### config.mk
export PLATFORM = ihp-sg13g2
export DESIGN_NAME = anton_neopixel_sequencer_flat
export DESIGN_NICKNAME = d
export VERILOG_FILES = /design/src/rtl/anton_neopixel_sequencer_if.sv /design/src/rtl/anton_neopixel_sequencer.sv /design/src/flat_wrapper.sv
export SDC_FILE = /design/constraint.sdc
export NUM_CORES = 1
export LEC_CHECK = 0
export ABC_AREA = 0
export BUFFER_PORTS_ARGS = -buffer_cell sg13g2_buf_2
export CAP_MARGIN = 20
export CELL_PAD_IN_SITES_DETAIL_PLACEMENT = 0
export CELL_PAD_IN_SITES_GLOBAL_PLACEMENT = 2
export CORE_UTILIZATION = 41
export DETAILED_ROUTE_END_ITERATION = 6
export PLACE_DENSITY = 0.88
export SLEW_MARGIN = 20
export SYNTH_ARGS = -nofsm -noshare
export SYNTH_HDL_FRONTEND = slang
export SYNTH_SLANG_ARGS = --single-unit
### constraint.sdc
create_clock -name clk6_4mhz -period 2.9 [get_ports clk6_4mhz]
set_input_delay 0.145 -clock clk6_4mhz [delete_from_list [all_inputs] [get_ports clk6_4mhz]]
set_output_delay 0.145 -clock clk6_4mhz [all_outputs]
set_load 0.05 [all_outputs]
### src/rtl/anton_neopixel_sequencer_if.sv
// Control and status bundle between the register block and the NeoPixel sequencer.
// state: 1 = TRANSMIT, 0 = RESET (idle or latch period).
interface anton_neopixel_sequencer_if #(
  parameter int BUFFER_BITS = 8
);
  logic                   regCtrlRun;
  logic                   regCtrlLoop;
  logic                   regCtrl32bit;
  logic [BUFFER_BITS-1:0] regMax;
  logic                   state;
  logic [BUFFER_BITS-1:0] bufferAddr;
  logic [2:0]             pixelBitIndex;
  logic [1:0]             channelIndex;
  logic [2:0]             bitPatternIndex;
  logic                   streamSyncOf;
  logic                   regCtrlRunClr;

  modport master (
    output regCtrlRun, regCtrlLoop, regCtrl32bit, regMax,
    input  state, bufferAddr, pixelBitIndex, channelIndex, bitPatternIndex,
           streamSyncOf, regCtrlRunClr
  );

  modport slave (
    input  regCtrlRun, regCtrlLoop, regCtrl32bit, regMax,
    output state, bufferAddr, pixelBitIndex, channelIndex, bitPatternIndex,
           streamSyncOf, regCtrlRunClr
  );
endinterface

### src/rtl/anton_neopixel_sequencer.sv
// Walks pixel -> channel -> bit -> pattern slot at 6.4 MHz, drives the pixel buffer
// address and inserts the latch period before (and, when looping, between) frames.
module anton_neopixel_sequencer #(
  parameter int BUFFER_END  = 255,
  parameter int RESET_DELAY = 400
) (
  input logic                       clk6_4mhz,
  input logic                       syncRst,
  anton_neopixel_sequencer_if.slave bus
);
  localparam int BUFFER_BITS = $clog2(BUFFER_END + 1);
  localparam int CNT_W       = $clog2(RESET_DELAY);

  localparam logic [1:0] ST_IDLE     = 2'b00;
  localparam logic [1:0] ST_LATCH    = 2'b01;
  localparam logic [1:0] ST_TRANSMIT = 2'b10;

  localparam logic [CNT_W-1:0]       CNT_LAST    = CNT_W'(RESET_DELAY - 1);
  localparam logic [BUFFER_BITS-1:0] LAST_PIX_8  = BUFFER_BITS'(BUFFER_END);
  localparam logic [BUFFER_BITS-1:0] LAST_PIX_32 = BUFFER_BITS'((BUFFER_END - 2) / 4);

  logic [1:0]             fsm;
  logic [CNT_W-1:0]       resetCnt;
  logic                   firstLatch;
  logic [BUFFER_BITS-1:0] pixel;
  logic [BUFFER_BITS-1:0] nextPixel;
  logic [1:0]             nextChannel;
  logic                   lastPixel;
  logic                   channelEnd;
  logic                   frameEnd;

  function automatic logic [BUFFER_BITS-1:0] addrOf(input logic [BUFFER_BITS-1:0] pix,
                                                    input logic [1:0]             ch,
                                                    input logic                   wide);
    return wide ? BUFFER_BITS'({pix, ch}) : pix;
  endfunction

  // Last pixel is whichever comes first: regMax or the end of the buffer.
  always_comb begin
    lastPixel   = (pixel >= bus.regMax) ||
                  (pixel >= (bus.regCtrl32bit ? LAST_PIX_32 : LAST_PIX_8));
    channelEnd  = (bus.bitPatternIndex == 3'd7) && (bus.pixelBitIndex == 3'd7);
    frameEnd    = channelEnd && (bus.channelIndex == 2'd2) && lastPixel;
    nextPixel   = pixel;
    nextChannel = bus.channelIndex;
    if (channelEnd) begin
      if (bus.channelIndex == 2'd2) begin
        nextChannel = 2'd0;
        nextPixel   = frameEnd ? '0 : pixel + BUFFER_BITS'(1);
      end else begin
        nextChannel = bus.channelIndex + 2'd1;
      end
    end
  end

  assign bus.state = fsm[1];

  always_ff @(posedge clk6_4mhz) begin
    bus.streamSyncOf  <= 1'b0;
    bus.regCtrlRunClr <= 1'b0;
    if (syncRst || !bus.regCtrlRun) begin
      fsm                 <= ST_IDLE;
      resetCnt            <= '0;
      firstLatch          <= 1'b0;
      pixel               <= '0;
      bus.bufferAddr      <= '0;
      bus.pixelBitIndex   <= '0;
      bus.channelIndex    <= '0;
      bus.bitPatternIndex <= '0;
    end else begin
      case (fsm)
        // Hold off one cycle while our own clear request is still visible.
        ST_IDLE: begin
          if (!bus.regCtrlRunClr) begin
            fsm        <= ST_LATCH;
            resetCnt   <= '0;
            firstLatch <= 1'b1;
          end
        end
        ST_LATCH: begin
          if (resetCnt >= CNT_LAST) begin
            resetCnt         <= '0;
            bus.streamSyncOf <= 1'b1;
            if (bus.regCtrlLoop || firstLatch) begin
              fsm        <= ST_TRANSMIT;
              firstLatch <= 1'b0;
            end else begin
              bus.regCtrlRunClr <= 1'b1;
              fsm               <= ST_IDLE;
            end
          end else begin
            resetCnt <= resetCnt + CNT_W'(1);
          end
        end
        ST_TRANSMIT: begin
          bus.bitPatternIndex <= bus.bitPatternIndex + 3'd1;
          if (bus.bitPatternIndex == 3'd7)
            bus.pixelBitIndex <= bus.pixelBitIndex + 3'd1;
          pixel            <= nextPixel;
          bus.channelIndex <= nextChannel;
          bus.bufferAddr   <= addrOf(nextPixel, nextChannel, bus.regCtrl32bit);
          if (frameEnd)
            fsm <= ST_LATCH;
        end
        default: fsm <= ST_IDLE;
      endcase
    end
  end
endmodule

### src/flat_wrapper.sv
// flat-port wrapper written by rule: the top's interface ports become plain ports
module anton_neopixel_sequencer_flat 
#(
  parameter int BUFFER_END  = 255,
  parameter int RESET_DELAY = 400
)
  (clk6_4mhz, syncRst, bus_regCtrlRun, bus_regCtrlLoop, bus_regCtrl32bit, bus_regMax, bus_state, bus_bufferAddr, bus_pixelBitIndex, bus_channelIndex, bus_bitPatternIndex, bus_streamSyncOf, bus_regCtrlRunClr);
  anton_neopixel_sequencer_if #(.BUFFER_BITS(($clog2((255) + 1)))) bus_i ();
  input logic clk6_4mhz;
  input logic syncRst;
  input wire logic [$bits(bus_i.regCtrlRun)-1:0] bus_regCtrlRun;
  input wire logic [$bits(bus_i.regCtrlLoop)-1:0] bus_regCtrlLoop;
  input wire logic [$bits(bus_i.regCtrl32bit)-1:0] bus_regCtrl32bit;
  input wire logic [$bits(bus_i.regMax)-1:0] bus_regMax;
  output wire logic [$bits(bus_i.state)-1:0] bus_state;
  output wire logic [$bits(bus_i.bufferAddr)-1:0] bus_bufferAddr;
  output wire logic [$bits(bus_i.pixelBitIndex)-1:0] bus_pixelBitIndex;
  output wire logic [$bits(bus_i.channelIndex)-1:0] bus_channelIndex;
  output wire logic [$bits(bus_i.bitPatternIndex)-1:0] bus_bitPatternIndex;
  output wire logic [$bits(bus_i.streamSyncOf)-1:0] bus_streamSyncOf;
  output wire logic [$bits(bus_i.regCtrlRunClr)-1:0] bus_regCtrlRunClr;
  assign bus_i.regCtrlRun = bus_regCtrlRun;
  assign bus_i.regCtrlLoop = bus_regCtrlLoop;
  assign bus_i.regCtrl32bit = bus_regCtrl32bit;
  assign bus_i.regMax = bus_regMax;
  assign bus_state = bus_i.state;
  assign bus_bufferAddr = bus_i.bufferAddr;
  assign bus_pixelBitIndex = bus_i.pixelBitIndex;
  assign bus_channelIndex = bus_i.channelIndex;
  assign bus_bitPatternIndex = bus_i.bitPatternIndex;
  assign bus_streamSyncOf = bus_i.streamSyncOf;
  assign bus_regCtrlRunClr = bus_i.regCtrlRunClr;
  anton_neopixel_sequencer #(.BUFFER_END(BUFFER_END), .RESET_DELAY(RESET_DELAY)) u_core (.clk6_4mhz(clk6_4mhz), .syncRst(syncRst), .bus(bus_i));
endmodule
Word level (Yosys, flattened, before mapping)

Cells that the tools add are included.

Flip-flop bits (word level): 38
Bits of input ports: 13

Add/subtract/negate cells: 5
$lt $le $gt $ge: 3
Eq/ne operators: 9
Mux-type cells: 21
Bitwise operators: 2
Reductions and logical operators: 15

Operators with widths:

| operator            | count |
|---|---|
| $mux 8              | 5 |
| $mux 9              | 2 |
| $pmux 9 s2          | 1 |
| $ge 8x8->1          | 2 |
| $mux 2              | 6 |
| $add 9x1->9 const B | 1 |
| $ge 9x9->1 const B  | 1 |
| $add 8x1->8 const B | 1 |
| $add 3x1->3 const B | 2 |
| $eq 3x3->1 const B  | 2 |
| $ne 2x1->1 const B  | 3 |
| $pmux 2 s3          | 1 |
| $mux 1              | 5 |
| $eq 2x2->1 const B  | 2 |
| $reduce_and 2->1    | 2 |
| $reduce_and 4->1    | 1 |
| $logic_and 1x1->1   | 3 |
| $logic_or 1x1->1    | 3 |
| $reduce_and 3->1    | 1 |
| $reduce_or 3->1     | 1 |
| $add 2x1->2 const B | 1 |
| $eq 2x1->1 const B  | 1 |
| $logic_not 2->1     | 1 |
| $ne 2x2->1 const B  | 1 |
| other kinds (5)     | 6 |

Longest topological paths before layout

Gate-level depths: netlist of the first run.

Depth in word-level cells: 8
Mapped depth: 9
Mapped depth without buffers: 7

Least setup slack after synthesis of the first run

OpenSTA, ideal clock, no wires.

Path type: register -> register
Start point: register u_core.bus.bitPatternIndex[2] (netlist name)
End point: register u_core.pixel[2]
Data arrival time: 1.339 ns
Required time: 2.773 ns
Path slack: 1.434 ns
Stages on the path, launching flop included: 8
Period minus slack after synthesis: 1.466 ns
Cell sequence: dfrbpq_1 -> nand4_1 -> or3_2 -> buf_4 -> nor2_2 -> nand2_1 -> or4_1 -> o21ai_1

Cells in the longest elaborated chain, start to end: 7

RTL lines:

| what                           | line                           | RTL |
|---|---|---|
| $eq 3x3->1 *                   | anton_neopixel_sequencer.sv:42 | `channelEnd = (bus.bitPatternIndex == 3'd7) && (bus.pixelBitIndex == 3'd7);` |
| $logic_and 1x1->1 *            | anton_neopixel_sequencer.sv:42 |  |
| $logic_and 1x1->1 (2 in a row) | anton_neopixel_sequencer.sv:43 | `frameEnd = channelEnd && (bus.channelIndex == 2'd2) && lastPixel;` |
| $mux 8                         | anton_neopixel_sequencer.sv:49 | `nextPixel = frameEnd ? '0 : pixel + BUFFER_BITS'(1);` |
| $mux 8                         | anton_neopixel_sequencer.sv:47 | `if (bus.channelIndex == 2'd2) begin` |
| $mux 8 *                       | anton_neopixel_sequencer.sv:46 | `if (channelEnd) begin` |
| to (signal assigned)           | anton_neopixel_sequencer.sv:99 | `pixel <= nextPixel;` |
| to (decl)                      | anton_neopixel_sequencer.sv:25 | `logic [BUFFER_BITS-1:0] pixel;` |

Every way passes the cells marked *; elsewhere a longest branch is shown, timed or not.
A chain may end at the register's enable or synchronous reset.

Final worst setup path of the first run

Start point: register u_core.pixel[3]
End point: register u_core.pixel[2]

Cells in the longest elaborated chain, start to end: 6

RTL lines:

| what                                 | line                                                           | RTL |
|---|---|---|
| $ge 8x8->1, on equally long branches | anton_neopixel_sequencer.sv:40, anton_neopixel_sequencer.sv:41 |  |
| $logic_or 1x1->1 *                   | anton_neopixel_sequencer.sv:40                                 | `lastPixel = (pixel >= bus.regMax) \|\|` |
| $logic_and 1x1->1 *                  | anton_neopixel_sequencer.sv:43                                 |  |
| $mux 8 *                             | anton_neopixel_sequencer.sv:49                                 |  |
| $mux 8 *                             | anton_neopixel_sequencer.sv:47                                 |  |
| $mux 8 *                             | anton_neopixel_sequencer.sv:46                                 |  |

Marked as above.

==> impl_metrics.toml, run 1 <==
[outcome]
status = "finished, final reports clean"

[route]
drt_pass1_iterations = 4
drt-initial-drc-count = 78
metal4_wirelength_um = 176
wl_metal2_mm = 4.20
antenna_left = 0
metal3_length_mm = 3.41
routed_wl_mm = 7.79
vias_per_cell = 5.91
drc = 0
num_vias = 2074
wire_per_inst_um = 22.2

[worst_setup_path]
crit_arrival_ns = 1.73
end_kind = "flop"
cp_top_family = "buffers and inverters"
cpMostUsedCell = "buf_1"
path_max_fanout = 8
crit_buf_inv = 4
worstSetupStartpointType = "flop"
required_ns = 3.00
crit_chain = "buf_1, inv_1, a221oi_1, a21o_1, a22oi_1, buf_1, buf_1, nand2_1, or4_1, o21ai_1"
crit_slowest_cell = "dfrbpq_1"
critical_path_class = "flop to flop"
critPathMaxStageDelay_ns = 0.18

[timing]
worst_slew_pin_slew_ns = 0.323
drv_fanout = 0
setup_tns_ns = 0
hold_viol = 0
rsz0062_at_grt = "no"
final_max_slew_viol_count = 0
relSlewSlack_pct = 87.1
post-route-min-period_ns = 1.63
setup_viol = 0
fin_crit_sh_pct = 56.4
fmax_mhz = 612
holdWs_ns = 0.111
fin_worst_skew_ns = 0.00534

[logic_synthesis]
yosys-top-cells-area = "dfrbpq_1, a21oi_1, nor2_1"
synthMuxAreaShare_pct = 1.74
synth-compound-area-share_pct = 14.4
yosysSeqAreaShare_pct = 44.6
ys_ff_latch = 38
synth_cell_type_count = 34
yosysTopAreaCellShare_pct = 44.6
syn_area_per_cell_um2 = 15.4
synth_comb_area_leader = "simple AND/OR/NAND/NOR gates"
synthSimpleGateAreaFrac_pct = 28.2
ys_top_cells_by_count = "dfrbpq_1, nor2_1, a21oi_1, nand2_1, o21ai_1"
yosys.area.top_type = "dfrbpq_1"
synthXorXnorAreaFrac_pct = 5.21
ys_warn_count = 1
yosysMostFrequentCell = "dfrbpq_1"
synth_ff_type = "dfrbpq_1"
syn-cell-area_mm2 = 0.00418
netlist_instances = 271

[clocking]
cts.sinks = 38
cts_buffers = 9
clockBufferDepth = 2
cts.clk_slew.worst_paths_ns = 0.04
cts_tree = "done"
root_buffer = "buf_4"
insertion_delay_ns = 0.22
postCtsSetupBuffers = 0
postCtsHoldBufs = 0
htreeDepth = 3
cts-resized-gates = 0

[final_layout]
layout.cells.non_filler = 351
utilization_pct = 48.7
drive_gt1_share_pct = 13.4
area_growth_pct = 14.9
multiInputGateArea_mm2 = 0.00207
fill_cells = 607
nets = 364
regArea_mm2 = 0.00186
antenna_cells = 0

[global_routing]
grt_overflow = 0
antenna_found_initial = 0
grt_pass1_wl_mm = 12.7
grt_max_degree = 9
track_usage_pct = 6.21
first_global_vias = 2133

[floorplan]
die_w_um = 136
start_util_pct = 42.4
die_h_um = 136
die_area_mm2 = 0.0185
rows = 26
n_tap_cell = 0
ios = 32
coreArea_mm2 = 0.00986

[place]
place.gp.congestion = 0.504
post-place-cells = 340
portBuffers = 31
hpwl_mm = 6.08

[power_and_ir_drop]
p_switching_mw = 0.144
leakagePower_nw = 329
clockPowerShare_pct = 24.4
total_power_mw = 0.980
peakVddDrop_mv = 2.70
powerDensity_mw_per_mm2 = 204
combPwrFrac_pct = 3.2
seq_power_share_pct = 72.4
internal_power_mw = 0.836
swShare_pct = 14.7

[hold_path]
min_path_type = "input pin to flop"

[flow_run]
maxCapViolations = 0
layout by cell type, fill, tap and decap left out, types with 8 or more instances in the layout:
cell type and n:
o21ai_1 18, nor2b_1 11, tiehi 38, nand3_1 14
a21oi_1 23, nand2_1 23, xnor2_1 8, dfrbpq_1 38
nor2_1 26, buf_2 31, nand2b_1 12, buf_4 9
buf_1 15, nor3_1 9, inv_1 13, nand4_1 10
state kept, by name, summed over array words and instances, names as in the netlist:
name / cells
u_core.bus.bitPatternIndex: 3
u_core.bus.bufferAddr: 8
u_core.bus.channelIndex: 2
u_core.bus.pixelBitIndex: 3
u_core.bus.regCtrlRunClr: 1
u_core.bus.streamSyncOf: 1
u_core.firstLatch: 1
u_core.fsm: 2
u_core.pixel: 8
u_core.resetCnt: 9
worst paths after layout:
kind,slack [ns],end,start,cells past startpoint
setup / recovery,1.27,u_core.pixel[2]$_SDFFE_PP0P_,u_core.pixel[3]$_SDFFE_PP0P_,10
setup reg to reg,1.27,u_core.pixel[2]$_SDFFE_PP0P_,u_core.pixel[3]$_SDFFE_PP0P_,10
hold reg to reg,0.29,u_core.bus.bufferAddr[7]$_SDFFE_PP0P_,u_core.bus.bufferAddr[7]$_SDFFE_PP0P_,2
hold / removal,0.11,u_core.bus.regCtrlRunClr$_SDFF_PP0_,bus_regCtrlLoop,3
worst min-delay path: stages:
cell    delay (ns)
buf_2         0.05
nor2_1        0.04
and2_1        0.06
power groups by stage:
| stage | combinational [mW] | sequential, mW | clock, mW |
|---|---|---|---|
| global route | 0.0357 | 0.709 | 0.271 |
| CTS | 0.0307 | 0.710 | 0.249 |
| floorplan | 0.0209 | 0.719 | 0 |
| global placement | 0.0308 | 0.719 | 0 |
| detailed placement | 0.0306 | 0.719 | 0 |
| finish | 0.0311 | 0.710 | 0.239 |
layout make-up:
| class | instances | share of cell area [%] |
|---|---|---|
| Clock buffer | 9 | 2.72 |
| Clock inverter | 2 | 0.227 |
| Inverter | 11 | 1.25 |
| Multi-Input combinational cell | 207 | 43.1 |
| Sequential cell | 38 | 38.8 |
| Tie cell | 38 | 5.75 |
| Timing Repair Buffer | 46 | 8.13 |
kinds of logic (layout without fill, tap and decap cells):
| family | count (synthesis) | in the layout |
|---|---|---|
| compound gates | 59 | 59 |
| xor+xnor | 15 | 15 |
| buf+inv | 25 | 68 |
| flops | 38 | 38 |
| mux | 4 | 4 |
| other cells | 1 | 38 |
| simple gates | 129 | 129 |
routing by layer:
layer / up-vias / track usage, % / part of all wire [%]
Metal1: 1103 / - / -
Metal2: 937 / 15.5 / 54
Metal3: 34 / 9.92 / 44
Metal4: 0 / 0 / 2.3
Metal5: - / 0 / 0
per-stage QoR:
step           setup WS, ns  area, um2
2_1_floorplan          1.43       4450
3_3_place_gp           1.34       4660
3_5_place_dp           1.29       4660
4_1_cts                1.27       4800
5_1_grt                1.10       4800
6_report               1.27       4800
(Power assumes the default switching activity.)
==> run 2: changes to the inputs <==
--- a/config.mk
+++ b/config.mk
@@ -10,9 +10,9 @@
 export CAP_MARGIN = 20
 export CELL_PAD_IN_SITES_DETAIL_PLACEMENT = 0
 export CELL_PAD_IN_SITES_GLOBAL_PLACEMENT = 2
-export CORE_UTILIZATION = 41
+export CORE_UTILIZATION = 34
 export DETAILED_ROUTE_END_ITERATION = 6
-export PLACE_DENSITY = 0.88
+export PLACE_DENSITY = 0.78
 export SLEW_MARGIN = 20
 export SYNTH_ARGS = -nofsm -noshare
 export SYNTH_HDL_FRONTEND = slang
==> constraint.sdc (replaced) <==
create_clock -name clk6_4mhz -period 1.43 [get_ports clk6_4mhz]
set_input_delay 0.0715 -clock clk6_4mhz [delete_from_list [all_inputs] [get_ports clk6_4mhz]]
set_output_delay 0.0715 -clock clk6_4mhz [all_outputs]
set_load 0.05 [all_outputs]
==> impl_metrics.toml, run 2 (synthesis gave the netlist of run 1 again) <==
[outcome]
status = "finished, final reports clean"

[final_layout]
area_growth_pct = 21.4
fill_cells = 783
regMostFlops = "u_core.resetCnt"
largestRegisters = "u_core.resetCnt: 9 flops, u_core.bus.bufferAddr: 8 flops, u_core.pixel: 8 flops"
drive_gt1_share_pct = 16.2
final_common_cell = "buf_2"
mostFrequentLayoutCells = "buf_2, tiehi, buf_1"
nets = 390
largest_reg_flops = 9
antenna_cells = 0

[timing]
worst_slew_pin_slew_ns = 0.276
holdWs_ns = 0.0184
hold_viol = 0
rsz0062_at_grt = "yes"
setup_viol = 0
final_max_slew_viol_count = 0
post-route-min-period_ns = 1.35
relSlewSlack_pct = 89.0
drv_fanout = 0
fin_crit_sh_pct = 94.5
layout_setup_ws_ns = 0.0783
fmax_mhz = 740
fin_worst_skew_ns = 0.00753

[global_routing]
track_usage_pct = 5.67
antenna_found_initial = 0
grt_max_degree = 9
first_global_vias = 2275
grt_pass1_wl_mm = 13.7
grt_overflow = 0

[hold_path]
min_path_type = "input pin to flop"

[floorplan]
start_util_pct = 35.7
die_area_mm2 = 0.0213
n_tap_cell = 0
rows = 28
coreArea_mm2 = 0.0117
die_w_um = 146
ios = 32
die_h_um = 146

[route]
wire_per_inst_um = 21.6
routed_wl_mm = 8.25
vias_per_cell = 5.62
antenna_left = 0
drc = 0
num_vias = 2145
drt_pass1_iterations = 4
drt-initial-drc-count = 86

[worst_setup_path]
critical_path_class = "flop to flop"
critPathMaxStageDelay_ns = 0.20
crit_arrival_ns = 1.45
crit_buf_inv = 2
required_ns = 1.53
worstSetupStartpointType = "flop"
crit_slowest_cell = "or4_1"
path_max_fanout = 4
cp_top_family = "compound AO/OA/AOI/OAI gates"
end_kind = "flop"
crit_chain = "nor2b_1, or4_1, a21o_1, a22oi_1, buf_2, nand3_1, buf_1, a21o_1, a22oi_1"

[flow_run]
maxCapViolations = 0

[power_and_ir_drop]
powerDensity_mw_per_mm2 = 402
peakVddDrop_mv = 4.13
total_power_mw = 2.04
leakagePower_nw = 420

[place]
pre_cts_ws_ns = 0.00465
portBuffers = 31
place.gp.congestion = 0.475
hpwl_mm = 6.46

[clocking]
cts.clk_slew.worst_paths_ns = 0.05
cts_buffers = 9
htreeDepth = 3
cts_tree = "done"
insertion_delay_ns = 0.23
cts.sinks = 38
clockBufferDepth = 2
root_buffer = "buf_4"
run 2: worst reg2reg max path: stages, from the launching register on:
cell and delay, ns:
dfrbpq_2 0.19, nor2b_1 0.07, or4_1 0.20, a21o_1 0.11, a22oi_1 0.13, buf_2 0.13
nand3_1 0.11, buf_1 0.09, a21o_1 0.12, a22oi_1 0.06
run 2: path summary, 6_finish.rpt:
check	start	end	slack, ns	cells past startpoint
max reg2reg	u_core.pixel[4]$_SDFFE_PP0P_	u_core.bus.bufferAddr[2]$_SDFFE_PP0P_	0.08	9
min reg2reg	u_core.bus.bufferAddr[3]$_SDFFE_PP0P_	u_core.bus.bufferAddr[3]$_SDFFE_PP0P_	0.29	2
min	bus_regCtrlLoop	u_core.bus.regCtrlRunClr$_SDFF_PP0_	0.02	3
max	u_core.pixel[4]$_SDFFE_PP0P_	u_core.bus.bufferAddr[2]$_SDFFE_PP0P_	0.08	9
run 2: area by class of cell:
| type | count | area [um2] | share of cell area [%] |
|---|---|---|---|
| Multi-Input combinational cell | 207 | 2080 | 40.9 |
| Clock buffer | 14 | 167 | 3.29 |
| Timing Repair Buffer | 72 | 610 | 12.0 |
| Tie cell | 38 | 276 | 5.44 |
| Clock inverter | 2 | 10.9 | 0.215 |
| Inverter | 11 | 59.9 | 1.18 |
| Sequential cell | 38 | 1870 | 36.9 |
run 2: layer usage:
layer   vias up  share of wire (%)  routed length (um)  GRT usage, %
Metal5        -                  0                   0             0
Metal1     1157                  -                   -             -
Metal2      962                 54                4460          14.2
Metal4        0                1.7                 142             0
Metal3       26                 44                3650          9.07
run 2: repair_timing:
| item | in CTS | in global routing |
|---|---|---|
| gates resized for setup | 1 | 9 |
| cloned | 0 | 0 |
| pin swaps | 0 | 12 |
| hold buffers | 0 | 0 |
| endpoints found under the setup margin | 3 | 14 |
| setup buffers | 0 | 9 |
run 2: metrics by stage:
stage	setup TNS (ns)	utilization, %	instance area (um2)	instances
finish	0	43.4	5070	382
detailed placement	0	41.0	4790	357
global route	-0.0276	43.4	5070	382
floorplan	0	-	4450	308
CTS	0	42.5	4970	373
global placement	0	41.0	4790	357
run 2: power breakdown:
part | switching, mW | total (mW) | internal, mW
clock network | 0.262 | 0.537 | 0.274
registers | 0.00191 | 1.44 | 1.44
logic | 0.0410 | 0.0633 | 0.0223
==> run 3: changes to the inputs <==
==> constraint.sdc (replaced) <==
create_clock -name clk6_4mhz -period 1.1 [get_ports clk6_4mhz]
set_input_delay 0.055 -clock clk6_4mhz [delete_from_list [all_inputs] [get_ports clk6_4mhz]]
set_output_delay 0.055 -clock clk6_4mhz [all_outputs]
set_load 0.05 [all_outputs]
==> impl_metrics.toml, run 3 (synthesis gave the netlist of run 1 again) <==
[power_and_ir_drop]
swShare_pct = 15.2
seq_power_share_pct = 70.2
internal_power_mw = 2.26
powerDensity_mw_per_mm2 = 467
clockPowerShare_pct = 26.3
peakVddDrop_mv = 5.16
leakagePower_nw = 386
combPwrFrac_pct = 3.6
p_switching_mw = 0.405

[final_layout]
nets = 448
fill_cells = 751
largest_reg_flops = 9
mostFrequentLayoutCells = "buf_1, buf_2, tiehi"
final_common_cell = "buf_1"
area_growth_pct = 36.8
layout.cells.non_filler = 440
largestRegisters = "u_core.resetCnt: 9 flops, u_core.bus.bufferAddr: 8 flops, u_core.pixel: 8 flops"
regMostFlops = "u_core.resetCnt"
utilization_pct = 48.9
antenna_cells = 0
drive_gt1_share_pct = 25.2

[route]
vias_per_cell = 5.33
wl_metal2_mm = 5.09
drc = 0
num_vias = 2344
antenna_left = 0
wire_per_inst_um = 21.1
metal4_wirelength_um = 95
drt_pass1_iterations = 5
routed_wl_mm = 9.28
metal3_length_mm = 4.09
drt-initial-drc-count = 145

[timing]
fin_worst_skew_ns = 0.0105
relSlewSlack_pct = 91.8
fin_crit_sh_pct = 124
layout_setup_ws_ns = -0.261
rsz0062_at_grt = "yes"
setup_viol = 28
hold_viol = 0
post-route-min-period_ns = 1.36
worst_slew_pin_slew_ns = 0.205
fmax_mhz = 735
drv_fanout = 0
final_max_slew_viol_count = 0

[clocking]
cts_tree = "done"
htreeDepth = 3
cts_buffers = 9
cts.clk_slew.worst_paths_ns = 0.05
root_buffer = "buf_4"
clockBufferDepth = 2
postCtsHoldBufs = 0
insertion_delay_ns = 0.23
cts.sinks = 38

[hold_path]
whs_path_depth = 3
min_path_type = "input pin to flop"

[worst_setup_path]
critical_path_class = "flop to flop"
crit_end = "u_core.pixel[2]$_SDFFE_PP0P_"
timing.rr.start = "u_core.pixel[6]$_SDFFE_PP0P_"
reg2reg_depth = 8
crit_arrival_ns = 1.45
reg2reg_slack_ns = -0.26
worstSetupStartpoint = "u_core.pixel[6]$_SDFFE_PP0P_"
crit_buf_inv = 1
regToRegEndpoint = "u_core.pixel[2]$_SDFFE_PP0P_"
crit_slowest_cell = "or4_1"
path_max_fanout = 8
cp_num_cells = 8
critPathMaxStageDelay_ns = 0.20
required_ns = 1.19
worstSetupStartpointType = "flop"
cpMostUsedCell = "or4_1"
crit_chain = "nor2b_2, or4_1, a21o_1, a22oi_1, buf_4, nand2_2, or4_1, o21ai_1"
cp_top_family = "simple AND/OR/NAND/NOR gates"
end_kind = "flop"

[floorplan]
ios = 32
die_area_mm2 = 0.0213
die_h_um = 146
die_w_um = 146
n_tap_cell = 0
rows = 28
start_util_pct = 35.7
coreArea_mm2 = 0.0117

[flow_run]
maxCapViolations = 0

[global_routing]
track_usage_pct = 6.13
grt_pass1_wl_mm = 14.9
grt_max_degree = 9
grt_overflow = 0
first_global_vias = 2484
antenna_found_initial = 0

[outcome]
violations = "setup timing"
status = "finished with violations"

[place]
hpwl_mm = 7.17
portBuffers = 31
post-place-cells = 413
place.gp.congestion = 0.489
[run 3: cell types whose count changed in the layout (fill, tap and decap cells not counted), moves of 5 or more]
cell | before | now
nor2_1 | 26 | 18
dfrbpq_2 | 5 | 10
buf_2 | 39 | 50
buf_1 | 37 | 76
dfrbpq_1 | 33 | 28
nor2_2 | 2 | 10
[run 3: stage by stage]
step	hold WS, ns	total power, mW	setup WS (ns)	cell area (um2)	setup TNS (ns)
after floorplan	0.174	1.95	-0.226	4480	-2.44
after global placement	0.247	1.98	-0.218	5270	-3.23
after detailed placement	0.259	1.99	-0.238	5270	-3.39
after CTS	0.0123	2.69	-0.212	5540	-3.46
after global routing	0.00584	2.77	-0.333	5720	-6.58
final	0.0219	2.67	-0.261	5720	-4.15
[run 3: worst min path at each step]
stage,endpoint,from,slack [ns]
finish,u_core.bus.regCtrlRunClr$_SDFF_PP0_,bus_regCtrlLoop,0.02
global route,u_core.bus.regCtrlRunClr$_SDFF_PP0_,bus_regCtrlLoop,0.006
CTS,u_core.bus.regCtrlRunClr$_SDFF_PP0_,bus_regCtrlLoop,0.01
detailed placement,u_core.bus.regCtrlRunClr$_SDFF_PP0_,bus_regCtrlLoop,0.26
global placement,u_core.bus.regCtrlRunClr$_SDFF_PP0_,bus_regCtrlLoop,0.25
floorplan,u_core.bus.regCtrlRunClr$_SDFF_PP0_,bus_regCtrlLoop,0.17
[run 3: layout make-up]
type | instances | area [um2] | share of cell area, %
repair buffers | 130 | 1140 | 20.0
multi-input cells | 207 | 2170 | 38.0
inverters | 11 | 63.5 | 1.11
flip-flops and latches | 38 | 1880 | 32.9
tie cells | 38 | 276 | 4.83
clock buffers | 14 | 167 | 2.92
clock inverters | 2 | 10.9 | 0.190
[run 3: metal layers]
layer	track usage, %	vias up	share of wire, %
Metal5	0	-	0
Metal4	0	0	1.0
Metal3	9.56	23	44
Metal2	15.7	1045	55
Metal1	-	1276	-
[run 3: worst min-delay path, stage by stage]
cell    delay, ns
buf_2        0.05
nor2_1       0.04
and2_1       0.07
[run 3: what timing repair did]
action                     CTS  global route
gates resized for setup     12            35
hold endpoints to repair     0             0
setup buffers                8             5
setup endpoints to repair   29            34
pin swaps                   21            31
[run 3: power by group through the flow]
stage               clock network (mW)  logic, mW  registers, mW
global route                     0.794      0.109           1.87
floorplan                            0     0.0556           1.90
CTS                              0.731     0.0918           1.87
finish                           0.701     0.0958           1.87
global placement                     0     0.0894           1.90
detailed placement                   0     0.0901           1.90
